`src/rtl/sisc_pkg.sv`:
```
// sisc_pkg: opcode constants, ALU_OP encodings and sequencer states shared by the sisc_seq block.
package sisc_pkg;
    localparam logic [3:0] OP_NOP    = 4'h0;
    localparam logic [3:0] OP_ALU_RR = 4'h1;
    localparam logic [3:0] OP_ALU_RI = 4'h2;
    localparam logic [3:0] OP_BRA    = 4'h4;
    localparam logic [3:0] OP_HALT   = 4'h8;
    localparam logic [1:0] ALU_PASS = 2'b00;
    localparam logic [1:0] ALU_RR   = 2'b01;
    localparam logic [1:0] ALU_RI   = 2'b10;
    typedef enum logic [2:0] {
        S_FETCH,
        S_DECODE,
        S_EXECUTE,
        S_WRITEBACK,
        S_HALT
    } state_t;
endpackage

```
`src/rtl/pc_unit.sv`:
```
// pc_unit: program counter with 16-bit wrapping increment and branch-relative load.
module pc_unit (
    input  logic        clk,
    input  logic        rst,
    input  logic        ld_inc,
    input  logic        ld_br,
    input  logic [15:0] offset,
    output logic [15:0] pc
);
    always_ff @(posedge clk) begin
        if (rst) pc <= 16'h0000;
        else if (ld_br) pc <= pc + 16'd1 + offset;
        else if (ld_inc) pc <= pc + 16'd1;
    end
endmodule

```
`src/rtl/sisc_seq.sv`:
```
// sisc_seq: fetch/decode/execute/writeback sequencer driving a simple register-file datapath.
module sisc_seq
    import sisc_pkg::*;
(
    input  logic        CLK,
    input  logic        RST,
    input  logic        IM_RDY,
    input  logic [31:0] IM_DATA,
    input  logic [3:0]  STAT,
    output logic        IM_REQ,
    output logic [15:0] PC,
    output logic [31:0] IR,
    output logic        RF_WE,
    output logic [1:0]  ALU_OP,
    output logic        WB_SEL,
    output logic        RD_SEL,
    output logic        STAT_EN,
    output logic        HALTED
);
    state_t state, state_nx;
    logic [3:0] opc;
    logic is_alu, alu_ph, taken, ld_inc, ld_br;
    always_ff @(posedge CLK) begin
        if (RST) begin
            state <= S_FETCH;
            IR    <= '0;
        end else begin
            state <= state_nx;
            if (state == S_FETCH && IM_RDY) IR <= IM_DATA;
        end
    end
    always_comb begin
        state_nx = state;
        case (state)
            S_FETCH:     state_nx = IM_RDY ? S_DECODE : S_FETCH;
            S_DECODE:    state_nx = S_EXECUTE;
            S_EXECUTE:   state_nx = is_alu ? S_WRITEBACK : (opc == OP_HALT) ? S_HALT : S_FETCH;
            S_WRITEBACK: state_nx = S_FETCH;
            S_HALT:      state_nx = S_HALT;
            default:     state_nx = S_FETCH;
        endcase
    end
    assign opc     = IR[31:28];
    assign is_alu  = opc == OP_ALU_RR || opc == OP_ALU_RI;
    assign alu_ph  = is_alu && (state == S_EXECUTE || state == S_WRITEBACK);
    assign taken   = opc == OP_BRA && |(IR[27:24] & STAT);
    // fetch request is masked during reset so memory never sees a request from a stale state
    assign IM_REQ  = state == S_FETCH && !RST;
    assign HALTED  = state == S_HALT;
    assign ALU_OP  = alu_ph ? (opc == OP_ALU_RR ? ALU_RR : ALU_RI) : ALU_PASS;
    assign RD_SEL  = alu_ph && opc == OP_ALU_RR;
    assign STAT_EN = is_alu && state == S_EXECUTE;
    assign RF_WE   = is_alu && state == S_WRITEBACK;
    assign WB_SEL  = RF_WE;
    assign ld_br   = state == S_EXECUTE && taken;
    assign ld_inc  = state == S_WRITEBACK || (state == S_EXECUTE && !is_alu && opc != OP_HALT && !taken);
    pc_unit u_pc (
        .clk   (CLK),
        .rst   (RST),
        .ld_inc(ld_inc),
        .ld_br (ld_br),
        .offset(IR[15:0]),
        .pc    (PC)
    );
endmodule

```
`config.mk`:
```
export PLATFORM = asap7
export DESIGN_NAME = sisc_seq
export DESIGN_NICKNAME = d
export VERILOG_FILES = /design/src/rtl/sisc_pkg.sv /design/src/rtl/pc_unit.sv /design/src/rtl/sisc_seq.sv
export SDC_FILE = /design/constraint.sdc
export NUM_CORES = 1
export LEC_CHECK = 0
export ABC_AREA = 1
export ABC_CLOCK_PERIOD_IN_PS = 350
export BUFFER_PORTS_ARGS = -buffer_cell BUFx3_ASAP7_75t_R
export CAP_MARGIN = 20
export CELL_PAD_IN_SITES_DETAIL_PLACEMENT = 1
export CELL_PAD_IN_SITES_GLOBAL_PLACEMENT = 1
export CORE_MARGIN = 1.5
export CORE_UTILIZATION = 43
export CORNER = BC
export DETAILED_ROUTE_END_ITERATION = 12
export GPL_ROUTABILITY_DRIVEN = 0
export PLACE_DENSITY = 0.86
export SLEW_MARGIN = 25
export SYNTH_ARGS = -nofsm -noshare
export SYNTH_HDL_FRONTEND = slang
export SYNTH_SLANG_ARGS = --single-unit
```
`constraint.sdc`:
```
# times in ps, capacitances in fF
create_clock -name CLK -period 350 [get_ports CLK]
set_clock_uncertainty 5 [all_clocks]
set_input_delay 52.5 -clock CLK [delete_from_list [all_inputs] [get_ports CLK]]
set_output_delay 52.5 -clock CLK [all_outputs]
set_load 5 [all_outputs]
```
==> Yosys cells after proc, flatten, opt, wreduce, memory -nomap -nowiden <==
Cells that the tools add are included.
{ "word_totals": {"register_bits": 51, "in_bits": 39, "output_inout_bits": 56, "wordCells": 43} }
{ "op_classes": {"n_addsub": 2, "eq_ne": 9, "mux": 8, "bitwise_logic": 1, "n_reduce_logical": 20} }
{ "op_table": {"columns": ["operator", "n"], "rows": [
  ["$mux W16", 2],
  ["$add A16 B1 Y16 const B", 1],
  ["$add A16 B16 Y16", 1],
  ["$pmux W3 S4", 1],
  ["$logic_and A1 B1 Y1", 11],
  ["$eq A3 B2 Y1 const B", 2],
  ["$mux W3", 2],
  ["$and A4 B4 Y4", 1],
  ["$eq A4 B1 Y1 const B", 1],
  ["$eq A4 B2 Y1 const B", 1],
  ["$eq A4 B3 Y1 const B", 1],
  ["$eq A4 B4 Y1 const B", 1],
  ["$mux W2", 2],
  ["$ne A4 B4 Y1 const B", 1],
  ["$reduce_or A4 Y1", 1],
  ["$eq A3 B1 Y1 const B", 1],
  ["$eq A3 B3 Y1 const B", 1],
  ["$logic_not A1 Y1", 3],
  ["$logic_not A3 Y1", 1],
  ["$logic_or A1 B1 Y1", 3],
  ["$reduce_bool A2 Y1", 1],
  ["$mux W1", 1]
]} }

==> Depth between registers and ports, before layout <==
Gate-level depths: netlist of the first run.
{ "logic_depth": {"depth_word": 9, "ltp_mapped": 15, "ltp_nobuf": 15} }

==> Modules after synthesis <==
From an unflattened synthesis of the first run, not the netlist that was laid out.
{ "hier_totals": {"cells_unflattened": 551, "area_unflattened_um2": 65.173} }
{ "by_module_without_submodules": {"columns": ["mod", "instances", "cells_each", "area_per_inst_um2", "seq_area_each_um2"], "rows": [
  ["pc_unit", 1, 334, 35.517, 4.666],
  ["sisc_seq", 1, 217, 29.656, 10.206]
]} }

==> Worst setup path before layout of the first run <==
OpenSTA, ideal clock, no wires.
{ "synth_timing": {"path_kind": "reg2reg", "from": "register u_pc.pc[0]", "to": "register u_pc.pc[15]", "setup_ps": 13.9, "arrival_ps": 278.1, "t_required_ps": 331.1, "path_slack_ps": 53.0, "stages_incl_launch_ff": 14, "n_path_buf": 0, "period_less_slack_ps": 297.0, "cell_sequence": "DFFHQNx1 -> NOR2x2 -> NAND2x2 -> NOR2x2 -> AO21x2 -> NAND2x2 -> XOR2x2 -> NAND2x2 -> NOR2x2 -> NAND2x1 -> NAND3x1 -> OAI21x1 -> OAI21x1 -> AOI21x1"} }
{ "synth_between": {"elab_chain_cells": 3, "word_cells_on_any_way": 4, "cone_classes": "add/sub: 2; mux: 2"} }
{ "synth_rtl": {"columns": ["element", "line_no", "text"], "rows": [
  ["start, declared", "pc_unit.sv:8", "output logic [15:0] pc"],
  ["start signal, assigned", "pc_unit.sv:12", "else if (ld_br) pc <= pc + 16'd1 + offset;"],
  ["start signal, assigned", "pc_unit.sv:13", "else if (ld_inc) pc <= pc + 16'd1;"],
  ["$add A16 B1 Y16 (*)", "pc_unit.sv:12, pc_unit.sv:13", null],
  ["$add A16 B16 Y16 or $mux W16 (tied branches)", "pc_unit.sv:12, pc_unit.sv:13", null],
  ["$mux W16 (*)", "pc_unit.sv:12", null]
]} }
Every way passes the cells marked *; elsewhere a longest branch is shown, timed or not. The select of a mux whose other input is x is not followed.
A chain may end at the register's enable or synchronous reset.

==> Worst setup path in the final report of the first run <==
{ "layout_timing": {"from": "register u_pc.pc[0]", "to": "register u_pc.pc[11]"} }
Same word-level chain as after synthesis.

==> results.json, run 1 <==
{
  "syn-num-nets": 511,
  "status": "completed",
  "grt_pass1_wl_um": 2150,
  "ys_warn_count": 1,
  "finalInstanceArea_sq_um": 65.2,
  "path_max_fanout": 10,
  "drv_slew": 0,
  "setup_viol": 0,
  "grt_setup_unrepaired": "no",
  "final_nets": 599,
  "slowest_stage": "DFFHQNx1",
  "cts_root_buffer": "BUFx4",
  "rows": 41,
  "portBuffers": 94,
  "drt_iter0_markers": 71,
  "min_period_ps": 319,
  "die_w_um": 14.3,
  "core_area_sq_um": 124,
  "hold_buffers": 0,
  "syn_avg_cell_area_sq_um": 0.116,
  "grt_pass1_vias": 4236,
  "drtAntennaViolNets": 0,
  "synthCells": 470,
  "cts_setup_buffers": 0,
  "clock_sinks": 51,
  "crit_chain": "NOR2x2 -> NAND2x2 -> NOR2x2 -> AOI21x1 -> NOR2x1 -> NOR2x1 -> NOR2x2 -> NAND2x1 -> OAI21x1 -> NOR2x1 -> XOR2x2 -> AO21x1 -> AOI21x1",
  "initial_core_util_pct": 43.9,
  "cp.buffers_inverters": 0,
  "drive_above_1_share_pct": 42.8,
  "hold_viol_final": 0,
  "crit_family": "simple AND/OR/NAND/NOR gates",
  "viasPerCell": 6.76,
  "grt_util_all_layers_pct": 8.09,
  "end_kind": "register",
  "max_freq_ghz": 3.13,
  "syn-cell-area_sq_um": 54.6,
  "place_area_sq_um": 64.2,
  "grt_max_degree": 34,
  "ys_ff_latch": 51,
  "cap_violations": 0,
  "tritoncts": "built",
  "ios": 95,
  "synthArstFlopShare_pct": 0,
  "dp_hpwl_um": 1100,
  "ys.flop_type": "DFFHQNx1",
  "relSlewSlack_pct": 44.5,
  "antenna_cells": 0,
  "clk_path_buf_depth": 2,
  "synth_cell_types": 33,
  "wire_per_inst_um": 2.12,
  "globalRouteOverflowTotal": 0,
  "r2r_slack_ps": 31,
  "vias": 4330,
  "wirelength_um": 1360,
  "worst_slew_pin_slew_ps": 178,
  "arrival_ps": 350,
  "drt_pass1_iterations": 3,
  "crit_path_max_incr_delay_ps": 57,
  "ctsHtreeMaxLevel": 2,
  "numCtsBuffers": 5,
  "clock_latency_ps": 47,
  "finalSetupTns_ps": 0,
  "drc_errors": 0,
  "power.density_nw_per_um2": 9320,
  "synth.yosys.seq_area_share_pct": 27.2,
  "fin_crit_sh_pct": 91.2,
  "dieArea_sq_um": 204,
  "ir_worst_vdd_mv": 4.87,
  "clk_pin_slew_worst_paths_ps": 24,
  "die_h_um": 14.3,
  "holdCritPathClass": "in -> reg",
  "syn2layout_area_growth_pct": 19.3,
  "worstSetupPathType": "reg -> reg",
  "worstPathRequired_ps": 381,
  "start_kind": "register",
  "p_leak_uw": 0.0433,
  "cts_resized": 0
}
kinds of logic (layout without fill, tap and decap cells):
group | after synthesis | in the layout | share of synthesized area, %
AO/OA/AOI/OAI | 170 | 170 | 32.8
flip-flops | 51 | 51 | 27.2
buffers and inverters | 98 | 187 | 9.13
AND/OR/NAND/NOR | 125 | 125 | 23.3
XOR/XNOR | 20 | 20 | 5.87
adder cells (fa/ha/maj) | 6 | 6 | 1.71
report_power, final:
part	internal [uW]	switching, uW	total, uW
logic	96.4	112	209
registers	242	16.1	258
clock network	58.0	82.1	140
placed cells by master, fill, tap and decap left out, drive strengths merged:
cell type	Yosys	routed
OR4	1	1
XOR2	17	17
AND5	4	4
AO21	32	32
AO22	1	1
AND3	8	8
XNOR2	3	3
OR2	2	2
OA21	77	77
AOI21	31	31
NAND2	39	39
FA	2	2
INV	80	82
AO221	1	1
AOI221	1	1
NOR3	3	3
DFFHQN	51	51
NAND3	12	12
NOR2	41	41
OA211	2	2
AND4	1	1
AND2	14	14
MAJ	4	4
BUF	18	105
OAI21	25	25
flip-flops by register name, summed over array words and instances, names as in the netlist:
register / flops
state: 3
IR: 32
u_pc.pc: 16
metal layers:
metal | routed length [um] | part of all wire [%] | up-vias | GRT usage, %
M7 | 0 | 0 | - | 0
M6 | 0 | 0 | 0 | 0
M5 | 38 | 2.8 | 0 | 1.79
M4 | 151 | 11 | 54 | 4.34
M3 | 675 | 50 | 221 | 17.0
M2 | 495 | 36 | 2352 | 16.1
M1 | - | - | 1703 | -
worst reg2reg max path: stages, from the launching register on:
cell and delay [ps]:
DFFHQNx1 57, NOR2x2 26, NAND2x2 29, NOR2x2 31, AOI21x1 21, NOR2x1 16, NOR2x1 19, NOR2x2 15
NAND2x1 17, OAI21x1 14, NOR2x1 13, XOR2x2 22, AO21x1 17, AOI21x1 9
cell type report:
class                           instances  area [sq um]
Sequential cell                        51          14.9
Inverter                               80          3.54
Fill cell                             938          59.2
Clock inverter                          2         0.175
Timing Repair Buffer                   99          8.66
Clock buffer                            6         0.744
Tap cell                               82          2.39
Multi-Input combinational cell        321          34.8
metrics by stage:
step                      hold WS, ps  std cells  setup slack [ps]  total power (uW)  util [%]
after floorplan                  47.0        470              53.0               425         -
after global placement           49.0        633              41.4               474      51.7
after detailed placement         49.8        633              32.1               477      51.7
after CTS                        11.4        641              30.4               611      52.4
after global routing             10.1        641              19.0               624      52.4
final                            12.1        641              30.9               607      52.4
cells in the mapped netlist (all sizes together), types with 2 or more instances:
master | number | area share [%]
OR2 | 2 | 0.32
NOR3 | 3 | 0.88
DFFHQN | 51 | 27
AOI21 | 31 | 6.6
OAI21 | 25 | 5.3
AND5 | 4 | 0.85
OA211 | 2 | 0.43
INV | 80 | 6.5
XOR2 | 17 | 5.0
BUF | 18 | 2.6
XNOR2 | 3 | 0.88
FA | 2 | 0.75
AND3 | 8 | 1.3
NAND2 | 39 | 6.7
NOR2 | 41 | 7.0
AND2 | 14 | 2.3
NAND3 | 12 | 3.5
OA21 | 77 | 14
AO21 | 32 | 5.2
MAJ | 4 | 0.96
path summary, 6_finish.rpt:
| path | start | end | depth (start not counted) |
|---|---|---|---|
| worst max-delay path | u_pc.pc[0] | u_pc.pc[11] | 13 |
| worst min-delay path | IM_DATA[14] | IR[14] | 2 |
| worst max register to register | u_pc.pc[0] | u_pc.pc[11] | 13 |
| worst min register to register | u_pc.pc[15] | u_pc.pc[15] | 3 |
(Power assumes the default switching activity.)
==> run 2: changes to the inputs <==
Settings changed: CORE_UTILIZATION 43 to 40, PLACE_DENSITY 0.86 to 0.81.
==> results.json, run 2 (synthesized netlist as in run 1, its figures left out) <==
{
  "initial_core_util_pct": 41.3,
  "clock_latency_ps": 47,
  "regMostFlops": "IR",
  "ios": 95,
  "crit_chain": "NOR2x2 -> NAND2x2 -> NOR2x2 -> AO21x2 -> NAND2x2 -> XOR2x2 -> NAND2x2 -> NOR2x2 -> NAND2x1 -> NAND3x1 -> OAI21x1 -> OAI21x1 -> AOI21x1",
  "grt_setup_unrepaired": "no",
  "clock_sinks": 51,
  "wire_per_inst_um": 2.10,
  "dp_hpwl_um": 1100,
  "crit_path_max_incr_delay_ps": 57,
  "final_core_util_pct": 49.4,
  "largest_register_ffs": 32,
  "hold_viol_final": 0,
  "setup_viol": 0,
  "drt_pass1_iterations": 2,
  "p_leak_uw": 0.0434,
  "grt_util_all_layers_pct": 7.96,
  "cts_root_buffer": "BUFx4",
  "cap_violations": 0,
  "globalRouteOverflowTotal": 0,
  "holdCritPathClass": "in -> reg",
  "clk_pin_slew_worst_paths_ps": 24,
  "hold_buffers": 0,
  "relSlewSlack_pct": 70.7,
  "dieArea_sq_um": 216,
  "crit_family": "simple AND/OR/NAND/NOR gates",
  "status": "completed",
  "cts_resized": 0,
  "dp_slack_ps": 34.6,
  "hold_ws_ps": 11.8,
  "mostFrequentLayoutCell": "BUFx3",
  "rows": 42,
  "cts_setup_buffers": 0,
  "slowest_stage": "DFFHQNx1",
  "min_period_ps": 322,
  "final_nets": 600,
  "clk_path_buf_depth": 2,
  "start_kind": "register",
  "end_kind": "register",
  "antenna_cells": 0,
  "wirelength_um": 1360,
  "worst_slew_pin_slew_ps": 93.8,
  "viasPerCell": 6.66,
  "numCtsBuffers": 5,
  "grt_pass1_vias": 4323,
  "core_area_sq_um": 132,
  "worstPathRequired_ps": 380,
  "mostFrequentLayoutCells": "100 x BUFx3, 77 x INVx1, 77 x OA21x2",
  "cp.buffers_inverters": 0,
  "drv_slew": 0,
  "setup_slack_ps": 27.9,
  "drive_above_1_share_pct": 42.9,
  "grt_pass1_wl_um": 2180,
  "die_h_um": 14.7,
  "largest_registers": "IR (32), u_pc.pc (16), state (3)",
  "max_freq_ghz": 3.10,
  "fin_crit_sh_pct": 92.0,
  "arrival_ps": 352,
  "die_w_um": 14.7,
  "drtAntennaViolNets": 0,
  "ctsHtreeMaxLevel": 2,
  "path_max_fanout": 10,
  "finalSetupTns_ps": 0,
  "grt_max_degree": 34,
  "worstSetupPathType": "reg -> reg",
  "drt_iter0_markers": 66,
  "ir_worst_vdd_mv": 2.89,
  "vias": 4289,
  "drc_errors": 0,
  "syn2layout_area_growth_pct": 19.6,
  "nFillCells": 936,
  "power.density_nw_per_um2": 9370,
  "tritoncts": "built",
  "power.total_uw": 612,
  "portBuffers": 94
}
## run 2: cell count changes in the layout (fill, tap and decap cells not counted)
cell   previous run  this run
INVx5             1         0
BUFx3            99       100
INVx6             0         2
INVx3             1         0
## run 2: area by class of cell
cell class	instances	area, sq um	share of cell area, %
Inverter	80	3.54	5.42
Timing Repair Buffer	100	8.75	13.4
Multi-Input combinational cell	321	34.8	53.2
Tap cell	84	2.45	3.75
Clock inverter	2	0.233	0.357
Clock buffer	6	0.744	1.14
Sequential cell	51	14.9	22.8
## run 2: layer usage
layer  global-route usage [%]  wire length, um
M2                       16.1              483
M5                       1.69               39
M4                       4.50              168
M3                       16.3              663
M6                          0                0
M7                          0                0
## run 2: where the power goes
part / internal (uW) / switching, uW / leakage [uW] / total, uW
clock: 59.6 / 85.3 / 0.000805 / 145
sequential: 242 / 15.4 / 0.00827 / 258
combinational: 96.9 / 113 / 0.0343 / 210
## run 2: worst paths after layout
path,slack (ps),depth (start not counted),end,start
worst max-delay path,28,13,u_pc.pc[15],u_pc.pc[0]
worst min-delay path,12,2,IR[23],IM_DATA[23]
worst max register to register,28,13,u_pc.pc[15],u_pc.pc[0]
worst min register to register,50,3,u_pc.pc[15],u_pc.pc[15]
## run 2: through the flow
step	instance area, sq um	cells
after floorplan	54.6	470
after global placement	64.4	636
after detailed placement	64.4	636
after CTS	65.4	644
after global routing	65.4	644
final	65.4	644
## run 2: worst register-to-register path: stages, from the launching register on
cell,delay [ps]
DFFHQNx1,57
NOR2x2,26
NAND2x2,29
NOR2x2,31
AO21x2,34
NAND2x2,12
XOR2x2,30
NAND2x2,16
NOR2x2,14
NAND2x1,17
NAND3x1,10
OAI21x1,11
OAI21x1,9
AOI21x1,10
==> run 3: changes to the inputs <==
Settings changed: ABC_CLOCK_PERIOD_IN_PS 350 to 330.
Clock period 350 ps to 330 ps, I/O delays scaled along.
==> results.json, run 3 (synthesized netlist as in run 1, its figures left out) <==
{
  "status": "completed",
  "worstSetupPathType": "reg -> reg",
  "ir_worst_vdd_mv": 3.64,
  "place_inst": 638,
  "wire_per_inst_um": 2.14,
  "rows": 42,
  "arrival_ps": 346,
  "fin_crit_sh_pct": 95.5,
  "globalRouteOverflowTotal": 0,
  "mostFrequentLayoutCells": "102 x BUFx3, 77 x INVx1, 77 x OA21x2",
  "power.density_nw_per_um2": 10300,
  "end_kind": "register",
  "start_kind": "register",
  "holdCritPathClass": "in -> reg",
  "worst_slew_pin_slew_ps": 108,
  "grt_pass1_vias": 4329,
  "initial_core_util_pct": 41.3,
  "dieArea_sq_um": 216,
  "wirelength_um": 1380,
  "p_leak_uw": 0.0439,
  "die_w_um": 14.7,
  "antenna_cells": 0,
  "grt_util_all_layers_pct": 7.98,
  "multi_input_area_sq_um": 34.8,
  "min_period_ps": 315,
  "vias": 4305,
  "clock_sinks": 51,
  "largest_register_ffs": 32,
  "relSlewSlack_pct": 66.2,
  "drt_pass1_iterations": 2,
  "clk_path_buf_depth": 2,
  "ios": 95,
  "worstPathRequired_ps": 361,
  "finalInstanceArea_sq_um": 66.0,
  "ff_latch_area_sq_um": 14.9,
  "place_area_sq_um": 64.6,
  "instances_no_fill": 646,
  "hold_buffers": 0,
  "hold_viol_final": 0,
  "ctsHtreeMaxLevel": 2,
  "die_h_um": 14.7,
  "final_nets": 602,
  "syn2layout_area_growth_pct": 20.8,
  "drt_iter0_markers": 63,
  "core_area_sq_um": 132,
  "tritoncts": "built",
  "mostFrequentLayoutCell": "BUFx3",
  "grt_setup_unrepaired": "no",
  "numCtsBuffers": 5,
  "slowest_stage": "DFFHQNx1",
  "largest_registers": "IR (32), u_pc.pc (16), state (3)",
  "crit_chain": "NOR2x2 -> NAND2x2 -> NOR2x2 -> AO21x2 -> NAND2x2 -> XOR2x2 -> NAND2x2 -> NOR2x2 -> NAND2x1 -> NAND3x1 -> OAI21x1 -> OAI21x1 -> AOI21x1",
  "drtAntennaViolNets": 0,
  "cap_violations": 0,
  "crit_path_max_incr_delay_ps": 55,
  "clk_pin_slew_worst_paths_ps": 27,
  "cts_resized": 0,
  "drc_errors": 0,
  "cts_root_buffer": "BUFx4",
  "regMostFlops": "IR",
  "viasPerCell": 6.66,
  "grt_max_degree": 34,
  "drive_above_1_share_pct": 43.1,
  "max_freq_ghz": 3.17,
  "dp_hpwl_um": 1100,
  "drv_slew": 0,
  "grt_pass1_wl_um": 2170,
  "power.total_uw": 677,
  "setup_viol": 0,
  "nFillCells": 960,
  "cts_setup_buffers": 0,
  "finalSetupTns_ps": 0,
  "clock_latency_ps": 48,
  "portBuffers": 94,
  "path_max_fanout": 10
}
run 3: cell count changes in the layout (fill, tap and decap cells not counted):
cell / delta
BUFx3: +2
BUFx12: -1
BUFx24: +1
CKINVDCx6p67: +1
INVx6: -1
run 3: worst paths after layout:
check                            startpoint  depth (start not counted)  slack (ps)     endpoint
worst max-delay path             u_pc.pc[1]                         13          15  u_pc.pc[15]
worst min-delay path            IM_DATA[12]                          2           7       IR[12]
worst max register to register   u_pc.pc[1]                         13          15  u_pc.pc[15]
worst min register to register  u_pc.pc[15]                          3          49  u_pc.pc[15]
run 3: power by group:
part | switching (uW) | leakage (uW) | total [uW] | internal (uW)
registers | 15.4 | 0.00827 | 272 | 257
logic | 121 | 0.0346 | 225 | 104
clock network | 94.9 | 0.00105 | 179 | 84.0
total | 232 | 0.0439 | 677 | 445
run 3: layout make-up:
cell class,count,area share [%]
clock buffer,6,1.44
clock inverter,2,0.707
inverter,80,5.37
multi-input combinational,321,52.7
sequential,51,22.5
tap,84,3.71
timing repair buffer,102,13.5
run 3: per-stage QoR:
stage / util [%] / hold WS [ps] / setup WS [ps]
2_1_floorplan: - / 47.0 / 33.0
3_3_place_gp: 48.8 / 48.7 / 26.9
3_5_place_dp: 48.8 / 49.0 / 19.2
4_1_cts: 49.9 / 7.69 / 16.5
5_1_grt: 49.9 / 5.58 / 0.0744
6_report: 49.9 / 7.36 / 14.7
run 3: worst max-delay path, delay by kind of cell, from the launching register on:
family,cells,cell delay [ps]
AO/OA/AOI/OAI,4,61
AND/OR/NAND/NOR,8,149
flip-flops,1,55
XOR/XNOR,1,30
run 3: layer usage:
layer  wire (um)  part of all wire (%)  global-route usage, %
M2           516                    37                   16.0
M3           668                    48                   16.6
M4           152                    11                   4.11
M5            45                   3.3                   1.98
M6             0                     0                      0
M7             0                     0                      0
